===== src/rtl/gcd_engine.sv =====
// gcd_engine: parametrised GCD unit with integrated datapath and controller.
// A start pulse in IDLE loads the operands; the engine then performs one
// reduction step per clock (subtractive Euclid or binary Stein, chosen by
// ALGO) until a terminating condition is met, pulses done for one cycle and
// returns to IDLE. result, zero_err and iter_count are held until the next
// accepted start.
module gcd_engine #(
  parameter int WIDTH = 16,
  parameter int ALGO  = 0,
  parameter int CNT_W = WIDTH + 1
) (
  input  logic             clk,
  input  logic             rst_n,
  input  logic             start,
  input  logic [WIDTH-1:0] a_in,
  input  logic [WIDTH-1:0] b_in,
  output logic             busy,
  output logic             done,
  output logic [WIDTH-1:0] result,
  output logic             zero_err,
  output logic [CNT_W-1:0] iter_count
);

  // k counts the common factors of two removed by the binary algorithm. It can
  // never exceed WIDTH-1, so clog2(WIDTH)+1 bits always suffice.
  localparam int K_W = $clog2(WIDTH) + 1;

  typedef enum logic [1:0] {
    S_IDLE = 2'd0,
    S_CALC = 2'd1,
    S_DONE = 2'd2
  } state_t;

  state_t           state;
  logic [WIDTH-1:0] reg_a;
  logic [WIDTH-1:0] reg_b;
  logic [K_W-1:0]   k;

  // Operand classification shared by the termination and step logic.
  logic             a_zero;
  logic             b_zero;
  logic             a_even;
  logic             b_even;
  logic             a_eq_b;
  logic             a_gt_b;
  logic [WIDTH-1:0] diff_ab;
  logic [WIDTH-1:0] diff_ba;

  // Result of evaluating one CALC step on the current operands.
  logic             term;
  logic             term_zero;
  logic [WIDTH-1:0] term_val;
  logic [WIDTH-1:0] next_a;
  logic [WIDTH-1:0] next_b;
  logic [K_W-1:0]   next_k;

  // Saturating increment of the step counter.
  logic             iter_full;
  logic [CNT_W-1:0] iter_next;

  // Compare and difference terms; only the larger-minus-smaller difference is
  // ever used, so neither subtraction can underflow when it matters.
  always_comb begin
    a_zero  = (reg_a == '0);
    b_zero  = (reg_b == '0);
    a_even  = ~reg_a[0];
    b_even  = ~reg_b[0];
    a_eq_b  = (reg_a == reg_b);
    a_gt_b  = (reg_a > reg_b);
    diff_ab = reg_a - reg_b;
    diff_ba = reg_b - reg_a;
  end

  // One reduction step: termination checks in priority order, otherwise the
  // algorithm-specific update of A, B and k.
  always_comb begin
    // NOTE: every output of this block gets a default before any branch, so no
    // path leaves a variable unassigned and no latch is inferred.
    term      = 1'b0;
    term_zero = 1'b0;
    term_val  = '0;
    next_a    = reg_a;
    next_b    = reg_b;
    next_k    = k;

    if (a_zero && b_zero) begin
      term      = 1'b1;
      term_zero = 1'b1;
    end else if (a_zero) begin
      term     = 1'b1;
      term_val = reg_b << k;
    end else if (b_zero) begin
      term     = 1'b1;
      term_val = reg_a << k;
    end else if (a_eq_b) begin
      term     = 1'b1;
      term_val = reg_a << k;
    end else if (ALGO == 0) begin
      // Subtractive Euclid: reduce the larger operand by the smaller one.
      if (a_gt_b) begin
        next_a = diff_ab;
      end else begin
        next_b = diff_ba;
      end
    end else begin
      // Binary Stein: strip factors of two, then subtract between odd values.
      if (a_even && b_even) begin
        next_a = reg_a >> 1;
        next_b = reg_b >> 1;
        next_k = k + K_W'(1);
      end else if (a_even) begin
        next_a = reg_a >> 1;
      end else if (b_even) begin
        next_b = reg_b >> 1;
      end else if (a_gt_b) begin
        next_a = diff_ab;
      end else begin
        next_b = diff_ba;
      end
    end
  end

  // Step counter increments on every CALC step and sticks at all-ones.
  always_comb begin
    iter_full = &iter_count;
    iter_next = iter_full ? iter_count : iter_count + CNT_W'(1);
  end

  // Controller and datapath registers: IDLE -> CALC -> DONE -> IDLE, with all
  // outputs registered alongside the state.
  always_ff @(posedge clk or negedge rst_n) begin
    if (!rst_n) begin
      state      <= S_IDLE;
      reg_a      <= '0;
      reg_b      <= '0;
      k          <= '0;
      busy       <= 1'b0;
      done       <= 1'b0;
      result     <= '0;
      zero_err   <= 1'b0;
      iter_count <= '0;
    end else begin
      // NOTE: state is updated with non-blocking assignments so every register
      // in this block samples the pre-edge values, matching real flip-flops.
      unique case (state)
        S_IDLE: begin
          done <= 1'b0;
          if (start) begin
            reg_a      <= a_in;
            reg_b      <= b_in;
            k          <= '0;
            iter_count <= '0;
            zero_err   <= 1'b0;
            busy       <= 1'b1;
            state      <= S_CALC;
          end
        end

        S_CALC: begin
          iter_count <= iter_next;
          if (term) begin
            result   <= term_val;
            zero_err <= term_zero;
            done     <= 1'b1;
            state    <= S_DONE;
          end else begin
            reg_a <= next_a;
            reg_b <= next_b;
            k     <= next_k;
          end
        end

        S_DONE: begin
          // start is deliberately ignored here; a new request is only taken
          // once the engine is back in IDLE.
          done  <= 1'b0;
          busy  <= 1'b0;
          state <= S_IDLE;
        end

        default: begin
          done  <= 1'b0;
          busy  <= 1'b0;
          state <= S_IDLE;
        end
      endcase
    end
  end

endmodule


===== config.mk =====
export PLATFORM = asap7
export DESIGN_NAME = gcd_engine
export DESIGN_NICKNAME = d
export VERILOG_FILES = /design/src/rtl/gcd_engine.sv
export SDC_FILE = /design/constraint.sdc
export NUM_CORES = 1
export LEC_CHECK = 0
export BUFFER_PORTS_ARGS = -buffer_cell BUFx2_ASAP7_75t_R
export CORE_MARGIN = 2
export CORE_UTILIZATION = 50
export CORNER = TC
export DETAILED_ROUTE_END_ITERATION = 10
export PLACE_DENSITY = 0.86
export SLEW_MARGIN = 10
export SYNTH_ARGS = -nofsm -noshare
export SYNTH_HDL_FRONTEND = slang
export SYNTH_SLANG_ARGS = --single-unit

===== constraint.sdc =====
# times in ps, capacitances in fF
create_clock -name clk -period 410 [get_ports clk]
set_input_delay 41 -clock clk [delete_from_list [all_inputs] [get_ports clk]]
set_output_delay 41 -clock clk [all_outputs]
set_load 2 [all_outputs]

=== Word-level counts from Yosys, hierarchy flattened ===
Index checks and enable logic that the tools add are counted.
W data, S select, Z words.

* Bits in registers: 70
* Bits in latches: 0
* RAM bits: 0
* Bits in read-only memories: 0
* Bits of input ports: 35
* Output and inout bits: 36
* Memories kept: 0

* $add $sub $neg: 3
* Multiply operators: 0
* Div/mod/pow operators: 0
* Magnitude comparators: 1
* Eq/ne operators: 12
* Shift-type cells: 0
* Multiplexer cells: 38
* Bitwise gates (word level): 1
* Reduce and logical (&&, ||, !) cells: 13

{| class="wikitable"
|+ Operators by type and width
! operator !! number
|-
| $mux W16 || 18
|-
| $pmux W16 S2 || 2
|-
| $mux W17 || 2
|-
| $pmux W17 S2 || 1
|-
| $logic_not A16 Y1 || 2
|-
| $sub A16 B16 Y16 || 2
|-
| $ne A2 B2 Y1 const B || 10
|-
| $add A17 B1 Y17 const B || 1
|-
| $reduce_and A17 Y1 || 1
|-
| $eq A16 B16 Y1 || 1
|-
| $gt A16 B16 Y1 || 1
|-
| $reduce_and A8 Y1 || 2
|-
| $mux W1 || 10
|-
| $reduce_and A2 Y1 || 3
|-
| $reduce_and A3 Y1 || 2
|-
| $mux W2 || 2
|-
| $pmux W1 S2 || 2
|-
| $pmux W2 S2 || 1
|-
| $eq A2 B1 Y1 const B || 1
|-
| $logic_not A2 Y1 || 1
|-
| $reduce_bool A2 Y1 || 1
|-
| $logic_and A1 B1 Y1 || 1
|-
| $not A1 Y1 || 1
|}

=== Logic depth before layout (Yosys ltp) ===
Gate-level depths: netlist of the first run.

* Depth after elaboration: 8
* Mapped depth: 11
* Gate-level depth less buffers: 10

=== Least setup slack after synthesis of the first run ===
Ideal clock, no wire load.

* Path kind: flip-flop to flip-flop
* Start: reg reg_b[1]
* End: reg reg_a[10]
* Data arrival time: 389.4 ps
* Data required time: 391.2 ps
* Setup slack: 1.8 ps
* Cell stages (with the launch flop): 10
* Buffers on the path: 1
* Clock period less this slack: 408.2 ps
* Cells stage by stage: DFFASRHQNx1 -> INVx1 -> FAx1 -> MAJx2 -> OA211x2 -> OA31x2 -> OR4x1 -> NAND2x2 -> BUFx6f -> OA21x2

* Word-level cells in the longest chain between the ends: 8
* Elaborated cells between the ends (all ways): 22
* Those cells by class: add/sub: 1; order compare: 1; eq/ne: 6; mux: 11; reduce/logical: 3

{| class="wikitable"
|+ Ends and longest elaborated chain
! element !! line !! RTL
|-
| start: declaration || 36 || <nowiki>logic [WIDTH-1:0] reg_b;</nowiki>
|-
| start signal: assignment || 150 || <nowiki>reg_b <= b_in;</nowiki>
|-
| start signal: assignment || 168 || <nowiki>reg_b <= next_b;</nowiki>
|-
| $sub A16 B16 Y16 || 70 || <nowiki>diff_ab = reg_a - reg_b;</nowiki>
|-
| $mux W16 || 100 || <nowiki>if (a_gt_b) begin</nowiki>
|-
| $mux W16 || 95 || <nowiki>end else if (a_eq_b) begin</nowiki>
|-
| $mux W16 || 92 || <nowiki>end else if (b_zero) begin</nowiki>
|-
| $mux W16 || 89 || <nowiki>end else if (a_zero) begin</nowiki>
|-
| $mux W16 || 86 || <nowiki>if (a_zero && b_zero) begin</nowiki>
|-
| $mux W16 || 161 || <nowiki>if (term) begin</nowiki>
|-
| $pmux W16 S2 || 145 || <nowiki>unique case (state)</nowiki>
|-
| end signal: assignment || 149 || <nowiki>reg_a <= a_in;</nowiki>
|-
| end signal: assignment || 167 || <nowiki>reg_a <= next_a;</nowiki>
|-
| end: declaration || 35 || <nowiki>logic [WIDTH-1:0] reg_a;</nowiki>
|}

Parallel ways exist; a longest one is shown, timed or not. The select of a mux whose other input is x is not followed.
A chain may end at the register's enable or synchronous reset.

=== Final worst setup path of the first run ===
* Start: reg reg_b[6]
* End: reg reg_b[15]

* Word-level cells in the longest chain between the ends: 8
* Elaborated cells between the ends (all ways): 22
* Those cells by class: add/sub: 1; order compare: 1; eq/ne: 6; mux: 11; reduce/logical: 3

{| class="wikitable"
|+ Ends and longest elaborated chain
! element !! line !! RTL
|-
| $sub A16 B16 Y16 || 71 || <nowiki>diff_ba = reg_b - reg_a;</nowiki>
|-
| $mux W16 || 100 ||
|-
| $mux W16 || 95 ||
|-
| $mux W16 || 92 ||
|-
| $mux W16 || 89 ||
|-
| $mux W16 || 86 ||
|-
| $mux W16 || 161 ||
|-
| $pmux W16 S2 || 145 ||
|}

Parallel ways exist; a longest one is shown, timed or not. The select of a mux whose other input is x is not followed.

==> results.md, run 1 <==
* Syn_area_per_cell at 0.132 µm²
* Vias in the first global route at 6699
* Relative slew slack at 45.6%
* Seq/Total Area, Yosys at 28.8%
* Die footprint at 309 µm²
* Worst skew pair latency at 66 ps
* Share of post-route cells with drive strength above 1 at 38.8%
* Post-synthesis xor/xnor area fraction at 7.31%
* Via count at 7611
* Largest net degree at the start of global routing at 50
* Post-DP Area at 103 µm²
* Synth Instances at 700
* Post-route clock period utilization at 97.5%
* GRT Resource Usage Total at 9.28%
* Routed M4 length at 415 µm
* # DRC at 0
* CTS tree: done
* Clock tree root driver cell: BUFx4
* DPL Wire Length at 1870 µm
* Die height at 17.6 µm
* Post-layout nets at 888
* # setup viols final at 0
* First-pass GRT wire length at 3600 µm
* Design Area, Final at 105 µm²
* Die Wd at 17.6 µm
* Clock Skews at 4.26 ps
* Adder-cell area share of the yosys netlist at 1.44%
* DRT iter0 DRCs at 147
* Hold WC Path Type: in2async
* Antenna Nets Post-Route at 0
* Largest family of logic cells by synthesized area: compound AO/OA/AOI/OAI gates
* RSZ-0062 raised after global routing: false
* Max Buffers Root-to-Sink at 2
* Total clock sinks at 70
* Fillers at 923
* Fin crit period at 400 ps
* WP data required at 459 ps
* #FFs+latches synth at 70
* Syn. warnings at 1
* Worst Path Arrival at 449 ps
* Worst hold slack at 0.0126 ps
* # resized after CTS at 0
* Yosys cell types at 42
* Critical path type: reg2reg
* Worst Max-Slew Pin Slew at 174 ps
* VDD IR max at 5.93 mV
* Crit Path Max Fanout at 17
* Wl on M2 at 740 µm
* Fmax at 2500 MHz
* CP Launch Type: flop
* Post-route setup TNS at 0 ps
* Status: finished, final reports clean
* Synth-to-layout area growth at 14.3%
* CTS buffer count at 9
* Starting Density at 51.6%
* Port buffer count at 70
* WL/cell at 2.50 µm
* Pwr dens at 22500 mW/mm²
* Leak pwr at 79.4 nW
* # rows at 49
* M3 wire len at 1120 µm
* Multi-input logic area at 58.2 µm²
* Detailed-route wire length at 2380 µm
* Register area at 26.5 µm²
* Ys async rst share at 100%
* R2R Setup Slk at 10 ps
* Vias per cell at 7.99
* Compound-cell area share of the yosys netlist at 34.1%
* Synthesized area at 92.2 µm²
* GRT overflow at 0
* CP Capture Type: flop
* GP Congestion at 0.621
* Simple-Gate Fraction of Synth Area at 20.3%
* R2R depth at 9
* Prevailing post-synth register cell: DFFASRHQNx1
* MaxCap Viol Count at 0
* R2R Path Start: reg_b[6]
* Core area at 179 µm²
* H-tree depth at 3
* Reg-to-Reg End: reg_b[15]
* Hold Vio Cnt, Final at 0
* I/O pin total at 71
* Slew Viols, Final at 0
* Clk slew on worst S/H paths at 24 ps
* DR pass1 iterations at 4
* N_diodes at 0
[routing by layer]
layer	GRT usage, %	vias up	share of wire, %
M1	-	2738	-
M2	20.7	4083	31
M3	17.9	716	47
M4	3.83	74	17
M5	3.08	0	4.5
M6	0	0	0
M7	0	-	0
[metrics by stage]
step	cells	util (%)	total power [mW]	worst slack, ps
floorplan	769	-	1.95	1.81
global placement	932	57.8	2.18	17.1
detailed placement	932	57.8	2.20	10.9
CTS	950	58.9	2.34	11.9
global route	953	59.0	2.45	3.13
finish	953	59.0	2.38	10.4
[critical path, stage by stage (launching register included)]
cell and delay, ps:
DFFASRHQNx1 87, XOR2x2 37, OR4x1 41, OR4x1 50, AND2x4 31, AOI21x1 23
INVx4 15, BUFx6f 27, NAND2x2 29, OA31x2 36
[placed cells by master (no fill, tap or decap), types with 3 or more instances in the layout]
master | netlist | final
TIEHIx1 | 1 | 70
BUFx6f | 5 | 5
NAND2x1 | 45 | 45
OA31x2 | 10 | 10
AOI21x1 | 16 | 16
AO211x2 | 3 | 3
AOI211x1 | 7 | 7
AND3x1 | 35 | 35
AO21x1 | 57 | 57
OA21x2 | 34 | 34
BUFx4 | 0 | 9
OAI21x1 | 25 | 25
MAJx2 | 7 | 7
AO31x2 | 6 | 6
NOR2x1 | 10 | 10
AO221x1 | 4 | 4
AND5x1 | 7 | 7
XNOR2x2 | 24 | 24
AO32x1 | 18 | 18
OA22x2 | 18 | 18
OR3x1 | 17 | 17
AND4x1 | 10 | 10
AOI22x1 | 5 | 5
OR2x2 | 7 | 7
BUFx2 | 38 | 73
INVx1 | 74 | 74
OAI22x1 | 16 | 16
AND2x2 | 49 | 49
AO22x1 | 13 | 13
OA211x2 | 17 | 17
DFFASRHQNx1 | 70 | 70
XOR2x2 | 18 | 18
OR4x1 | 13 | 13
BUFx3 | 4 | 42
AOI221x1 | 3 | 3
[registers in the layout, summed over array words and instances (netlist names)]
register,count
reg_b,16
busy,1
zero_err,1
result,16
reg_a,16
state,2
done,1
iter_count,17
[cell type report]
class                   count  share of cell area, %
repair buffers            120                   9.23
clock buffers              11                   1.26
tie cells                  70                   2.90
clock inverters             4                  0.332
multi-input cells         505                   55.2
flip-flops and latches     70                   25.2
well taps                  98                   2.71
inverters                  75                   3.15
[Yosys cell counts, types with 4 or more instances]
cell	number	area share [%]
DFFASRHQNx1	70	29
OA211x2	17	2.2
AO31x2	6	1.5
OR4x1	13	1.4
OR2x2	7	0.66
AO22x1	13	1.9
OA31x2	10	2.4
OA22x2	18	2.8
AND2x2	49	4.6
AO21x1	57	5.4
AND4x1	10	1.1
AOI22x1	5	0.79
OAI22x1	16	2.5
OR3x1	17	1.6
NOR2x1	10	0.95
BUFx3	4	0.38
AOI21x1	16	2.0
AO32x1	18	2.3
AOI211x1	7	1.3
OA21x2	34	3.8
XNOR2x2	24	4.2
INVx1	74	3.5
NAND2x1	45	4.3
AND3x1	35	3.3
OAI21x1	25	3.2
AO221x1	4	0.63
XOR2x2	18	3.1
BUFx6f	5	0.79
AND5x1	7	0.89
MAJx2	7	1.0
BUFx2	38	3.0
[logic make-up (layout without fill, tap and decap cells)]
group,count (synthesis),count (layout)
simple gates,202,202
xor+xnor,42,42
flops,70,70
fa+ha+maj,9,9
compound gates,252,252
buf+inv,124,210
other cells,1,70
[repair_timing]
item,in CTS,in global routing
hold buffers,3,0
endpoints found under the hold margin,3,0
setup endpoints to repair,0,1
setup buffers,0,3
[worst max-delay path by stage]
| stage | startpoint | endpoint | cells after the start |
|---|---|---|---|
| after floorplan | reg_b[1] | reg_a[10] | 9 |
| after global placement | reg_a[8] | reg_b[12] | 9 |
| after detailed placement | reg_a[8] | reg_b[0] | 9 |
| after CTS | reg_a[8] | reg_b[15] | 9 |
| after global routing | reg_b[1] | reg_b[15] | 10 |
| final | reg_b[6] | reg_b[15] | 9 |
[report_power, final]
group	internal, mW	leakage, nW	switching (mW)	total, mW
combinational	0.914	65.8	0.954	1.87
sequential	0.275	11.6	0.0920	0.367
clock	0.0646	2.10	0.0768	0.141
(Power assumes the default switching activity.)
==> run 2: changes to the inputs <==
--- a/config.mk
+++ b/config.mk
@@ -10,7 +10,7 @@
 export CORE_UTILIZATION = 50
 export CORNER = TC
 export DETAILED_ROUTE_END_ITERATION = 10
-export PLACE_DENSITY = 0.86
+export PLACE_DENSITY = 0.74
 export SLEW_MARGIN = 10
 export SYNTH_ARGS = -nofsm -noshare
 export SYNTH_HDL_FRONTEND = slang
==> results.md, run 2 (same netlist as run 1, synthesis figures left out) <==
* Clk slew on worst S/H paths at 25 ps
* First-pass GRT wire length at 3760 µm
* WP data required at 460 ps
* VDD IR max at 5.69 mV
* WL/cell at 2.60 µm
* Critical path type: reg2reg
* Crit-path slowest cell: DFFASRHQNx1
* Share of post-route cells with drive strength above 1 at 39.4%
* Clock Skews at 5.23 ps
* Fin crit period at 405 ps
* Tot Pwr at 2.40 mW
* Design Area, Final at 106 µm²
* Final core utilization at 59.4%
* Hold WC Path Type: in2reg
* Via count at 7749
* Relative slew slack at 20.9%
* Crit path max-delay family: simple AND/OR/NAND/NOR gates
* Fmax at 2470 MHz
* N_diodes at 0
* GRT Resource Usage Total at 9.65%
* Die Wd at 17.6 µm
* Critical path's largest stage delay at 83 ps
* Clock tree root driver cell: BUFx4
* Hold Path Cell Cnt at 4
* DR pass1 iterations at 4
* I/O pin total at 71
* DRT iter0 DRCs at 207
* Max Buffers Root-to-Sink at 2
* Starting Density at 51.6%
* Multi-input logic area at 58.2 µm²
* Largest net degree at the start of global routing at 71
* Crit Path Max Fanout at 16
* DPL Wire Length at 1920 µm
* Pwr dens at 22700 mW/mm²
* Synth-to-layout area growth at 15.0%
* Status: finished, final reports clean
* Die footprint at 309 µm²
* RSZ-0062 raised after global routing: false
* Placed insts at 935
* MaxCap Viol Count at 0
* Max reg flops at 17
* Worst Path Arrival at 455 ps
* # rows at 49
* H-tree depth at 3
* Leak pwr at 79.5 nW
* Register area at 26.5 µm²
* Post-route setup TNS at 0 ps
* WP buf/inv at 1
* Port buffer count at 70
* Finished Layout Cells at 961
* Total clock sinks at 70
* Slew Viols, Final at 0
* CP Launch Type: flop
* CTS buffer count at 9
* # DRC at 0
* Post-layout nets at 895
* Largest Register: iter_count
* Total stage count of the critical path at 8
* Post-DP Area at 103 µm²
* R2R depth at 8
* Detailed-route wire length at 2500 µm
* CTS tree: done
* GRT overflow at 0
* Antenna Nets Post-Route at 0
* Die height at 17.6 µm
* Most frequent cells in the layout: INVx1, BUFx2, DFFASRHQNx1, TIEHIx1, AO21x1
* Core area at 179 µm²
* Worst skew pair latency at 67 ps
* # setup viols final at 0
* Post-route clock period utilization at 98.7%
* Most frequent CP cell: OR4x1
* Fillers at 930
* Vias in the first global route at 6890
* Crit-path cells: XOR2x2, OR4x1, OR4x1, AND2x4, AOI21x1, INVx4, NAND2x2, OA31x2
* CP Capture Type: flop
* Hold Vio Cnt, Final at 0
* GP Congestion at 0.618
* Worst Max-Slew Pin Slew at 253 ps
* Vias per cell at 8.06
[run 2: cell types whose count changed in the layout (fill, tap and decap cells not counted), sizes merged]
cell / before / now
CKINVDC: 0 / 1
BUF: 131 / 137
INV: 79 / 80
[run 2: cell type report]
class                           count  area share (%)
Clock inverter                      6           0.701
Clock buffer                       10            1.03
Multi-Input combinational cell    505            54.9
Tie cell                           70            2.89
Timing Repair Buffer              127            9.62
Inverter                           75            3.13
Tap cell                           98            2.69
Sequential cell                    70            25.0
[run 2: layer usage]
metal | wire [µm] | vias up | GRT usage [%]
M3 | 1260 | 677 | 20.1
M1 | - | 2753 | -
M7 | 0 | - | 0
M4 | 342 | 78 | 2.95
M6 | 0 | 0 | 0
M5 | 90 | 0 | 2.48
M2 | 813 | 4241 | 21.2
[run 2: worst min-delay path: stages]
cell,delay (ps)
BUFx2,15
AO21x1,19
OAI21x1,8
AOI21x1,8
[run 2: worst paths after layout]
kind	start	end	slack, ps
setup / recovery	reg_a[6]	reg_a[13]	5
hold / removal	b_in[1]	reg_b[1]	9
setup reg to reg	reg_a[6]	reg_a[13]	5
hold reg to reg	zero_err	zero_err	56
max in group asynchronous	rst_n	reg_a[1]	327
min in group asynchronous	rst_n	reg_a[15]	22
[run 2: power breakdown]
group          switching, mW  internal [mW]
clock network         0.0846         0.0552
logic                  0.981          0.928
registers             0.0804          0.274
[run 2: stage by stage]
stage                     hold WS, ps  setup WS [ps]
after global placement           57.1           12.3
after global routing             5.71          0.246
after CTS                        7.50           3.07
after detailed placement         56.7           8.31
after floorplan                  19.8           1.81
final                            9.13           5.18
[run 2: repair_timing]
action,CTS,global route
hold endpoints to repair,4,0
hold buffers,4,0
setup endpoints to repair,0,16
resized for setup,0,0
setup buffers,0,6
==> run 3: changes to the inputs <==
--- a/config.mk
+++ b/config.mk
@@ -5,7 +5,7 @@
 export SDC_FILE = /design/constraint.sdc
 export NUM_CORES = 1
 export LEC_CHECK = 0
-export BUFFER_PORTS_ARGS = -buffer_cell BUFx2_ASAP7_75t_R
+export BUFFER_PORTS_ARGS = -buffer_cell BUFx4_ASAP7_75t_R
 export CORE_MARGIN = 2
 export CORE_UTILIZATION = 50
 export CORNER = TC
==> results.md, run 3 (same netlist as run 1, synthesis figures left out) <==
* Status: finished with violations
* Failing checks: hold timing
* Synth-to-layout area growth at 16.9%
* Worst skew pair latency at 65 ps
* Wl on M2 at 798 µm
* RSZ-0062 raised after global routing: false
* Die footprint at 309 µm²
* Die Wd at 17.6 µm
* Hold Vio Cnt, Final at 6
* CTS buffer count at 9
* Max reg flops at 17
* Hold WC Path Type: in2async
* WP data required at 458 ps
* Critical path type: reg2reg
* Share of post-route cells with drive strength above 1 at 39.3%
* MaxCap Viol Count at 0
* Largest net degree at the start of global routing at 71
* Final WS setup at 4.92 ps
* Antenna Nets Post-Route at 0
* # rows at 49
* Total stage count of the critical path at 8
* Crit-path slowest cell: DFFASRHQNx1
* Crit path max-delay family: simple AND/OR/NAND/NOR gates
* H-tree depth at 3
* DRT iter0 DRCs at 188
* # resized after CTS at 0
* DR pass1 iterations at 4
* Fin crit period at 405 ps
* Core area at 179 µm²
* Starting Density at 51.6%
* Port buffer count at 70
* Largest Register: iter_count
* Fillers at 955
* Post-route clock period utilization at 98.8%
* Placed insts at 942
* Critical path's largest stage delay at 89 ps
* GP Congestion at 0.605
* # setup viols final at 0
* Leak pwr at 84.8 nW
* DPL Wire Length at 1930 µm
* Commonest non-fill, non-tap cell in the layout: BUFx4
* Worst hold slack at -19.2 ps
* Relative slew slack at 5.47%
* M3 wire len at 1260 µm
* Via count at 7710
* Vias per cell at 8.04
* Detailed-route wire length at 2460 µm
* Vias in the first global route at 6955
* Max Buffers Root-to-Sink at 2
* Slew Viols, Final at 0
* Total clock sinks at 70
* N_diodes at 0
* Worst Path Arrival at 453 ps
* WL/cell at 2.57 µm
* Worst Max-Slew Pin Slew at 302 ps
* WP buf/inv at 1
* Final core utilization at 60.3%
* Clock Skews at 4.39 ps
* Routed M4 length at 324 µm
* # DRC at 0
* I/O pin total at 71
* Crit Path Max Fanout at 16
* Finished Layout Cells at 959
* Clock tree root driver cell: BUFx4
* Die height at 17.6 µm
* Post-layout nets at 893
* First-pass GRT wire length at 3720 µm
* Most frequent cells in the layout: BUFx4, INVx1, DFFASRHQNx1, TIEHIx1, AO21x1
* Post-CTS setup buffers at 0
* VDD IR max at 5.89 mV
* GRT overflow at 0
* Post-route setup TNS at 0 ps
* Pwr dens at 22300 mW/mm²
* Fmax at 2470 MHz
* R2R depth at 8
* CP Launch Type: flop
* Most frequent CP cell: OR4x1
* Crit-path cells: XOR2x2, OR4x1, OR4x1, AND2x4, AOI21x1, INVx4, NAND2x2, OA31x2
* GRT Resource Usage Total at 9.51%
* CTS tree: done
* Clk slew on worst S/H paths at 24 ps
* Pre-CTS setup slack at 14.6 ps
* CP Capture Type: flop
-- run 3: cell types whose count changed in the layout (fill, tap and decap cells not counted), moves of 2 or more --
cell / before / now
BUFx3: 50 / 52
BUFx4: 9 / 79
BUFx2: 74 / 4
BUFx10: 0 / 2
-- run 3: layer usage --
metal / GRT usage [%] / vias to the layer above / share of wire, %
M1: - / 2749 / -
M2: 20.2 / 4216 / 32
M3: 20.3 / 660 / 51
M4: 3.25 / 83 / 13
M5: 2.31 / 2 / 3.3
M6: 0 / 0 / 0
M7: 0 / - / 0
-- run 3: cell type report --
type                    count  area (µm²)  area share (%)
clock buffers              14        1.55            1.43
repair buffers            125        12.1            11.2
tie cells                  70        3.06            2.84
clock inverters             2       0.160           0.149
inverters                  75        3.32            3.08
flip-flops and latches     70        26.5            24.6
multi-input cells         505        58.2            54.0
well taps                  98        2.86            2.65
-- run 3: path summary, 6_finish.rpt --
| kind | from | end | slack (ps) |
|---|---|---|---|
| worst max-delay path | reg_a[8] | reg_a[13] | 5 |
| max in group asynchronous | rst_n | result[12] | 331 |
| worst max register to register | reg_a[8] | reg_a[13] | 5 |
| min in group clk | b_in[6] | reg_b[6] | 5 |
| worst min register to register | result[13] | result[13] | 56 |
| worst min-delay path | rst_n | reg_a[15] | -19 |
-- run 3: through the flow --
step	instance area, µm²	total power [mW]
floorplan	95.2	1.95
CTS	108	2.38
detailed placement	106	2.23
global route	108	2.48
finish	108	2.40
global placement	106	2.21
-- run 3: worst reg2reg max path: stages, from the launching register on --
cell         delay, ps
DFFASRHQNx1         89
XOR2x2              45
OR4x1               40
OR4x1               43
AND2x4              29
AOI21x1             24
INVx4               20
NAND2x2             46
OA31x2              52
-- run 3: power by group --
group | leakage (nW) | switching [mW] | internal (mW)
Clock | 2.07 | 0.0745 | 0.0689
Sequential | 11.6 | 0.0901 | 0.275
Combinational | 71.1 | 0.962 | 0.932
-- run 3: timing repair --
action	4_1_cts	5_1_grt
hold endpoints to repair	0	1
endpoints found under the setup margin	0	2
hold buffers	0	1
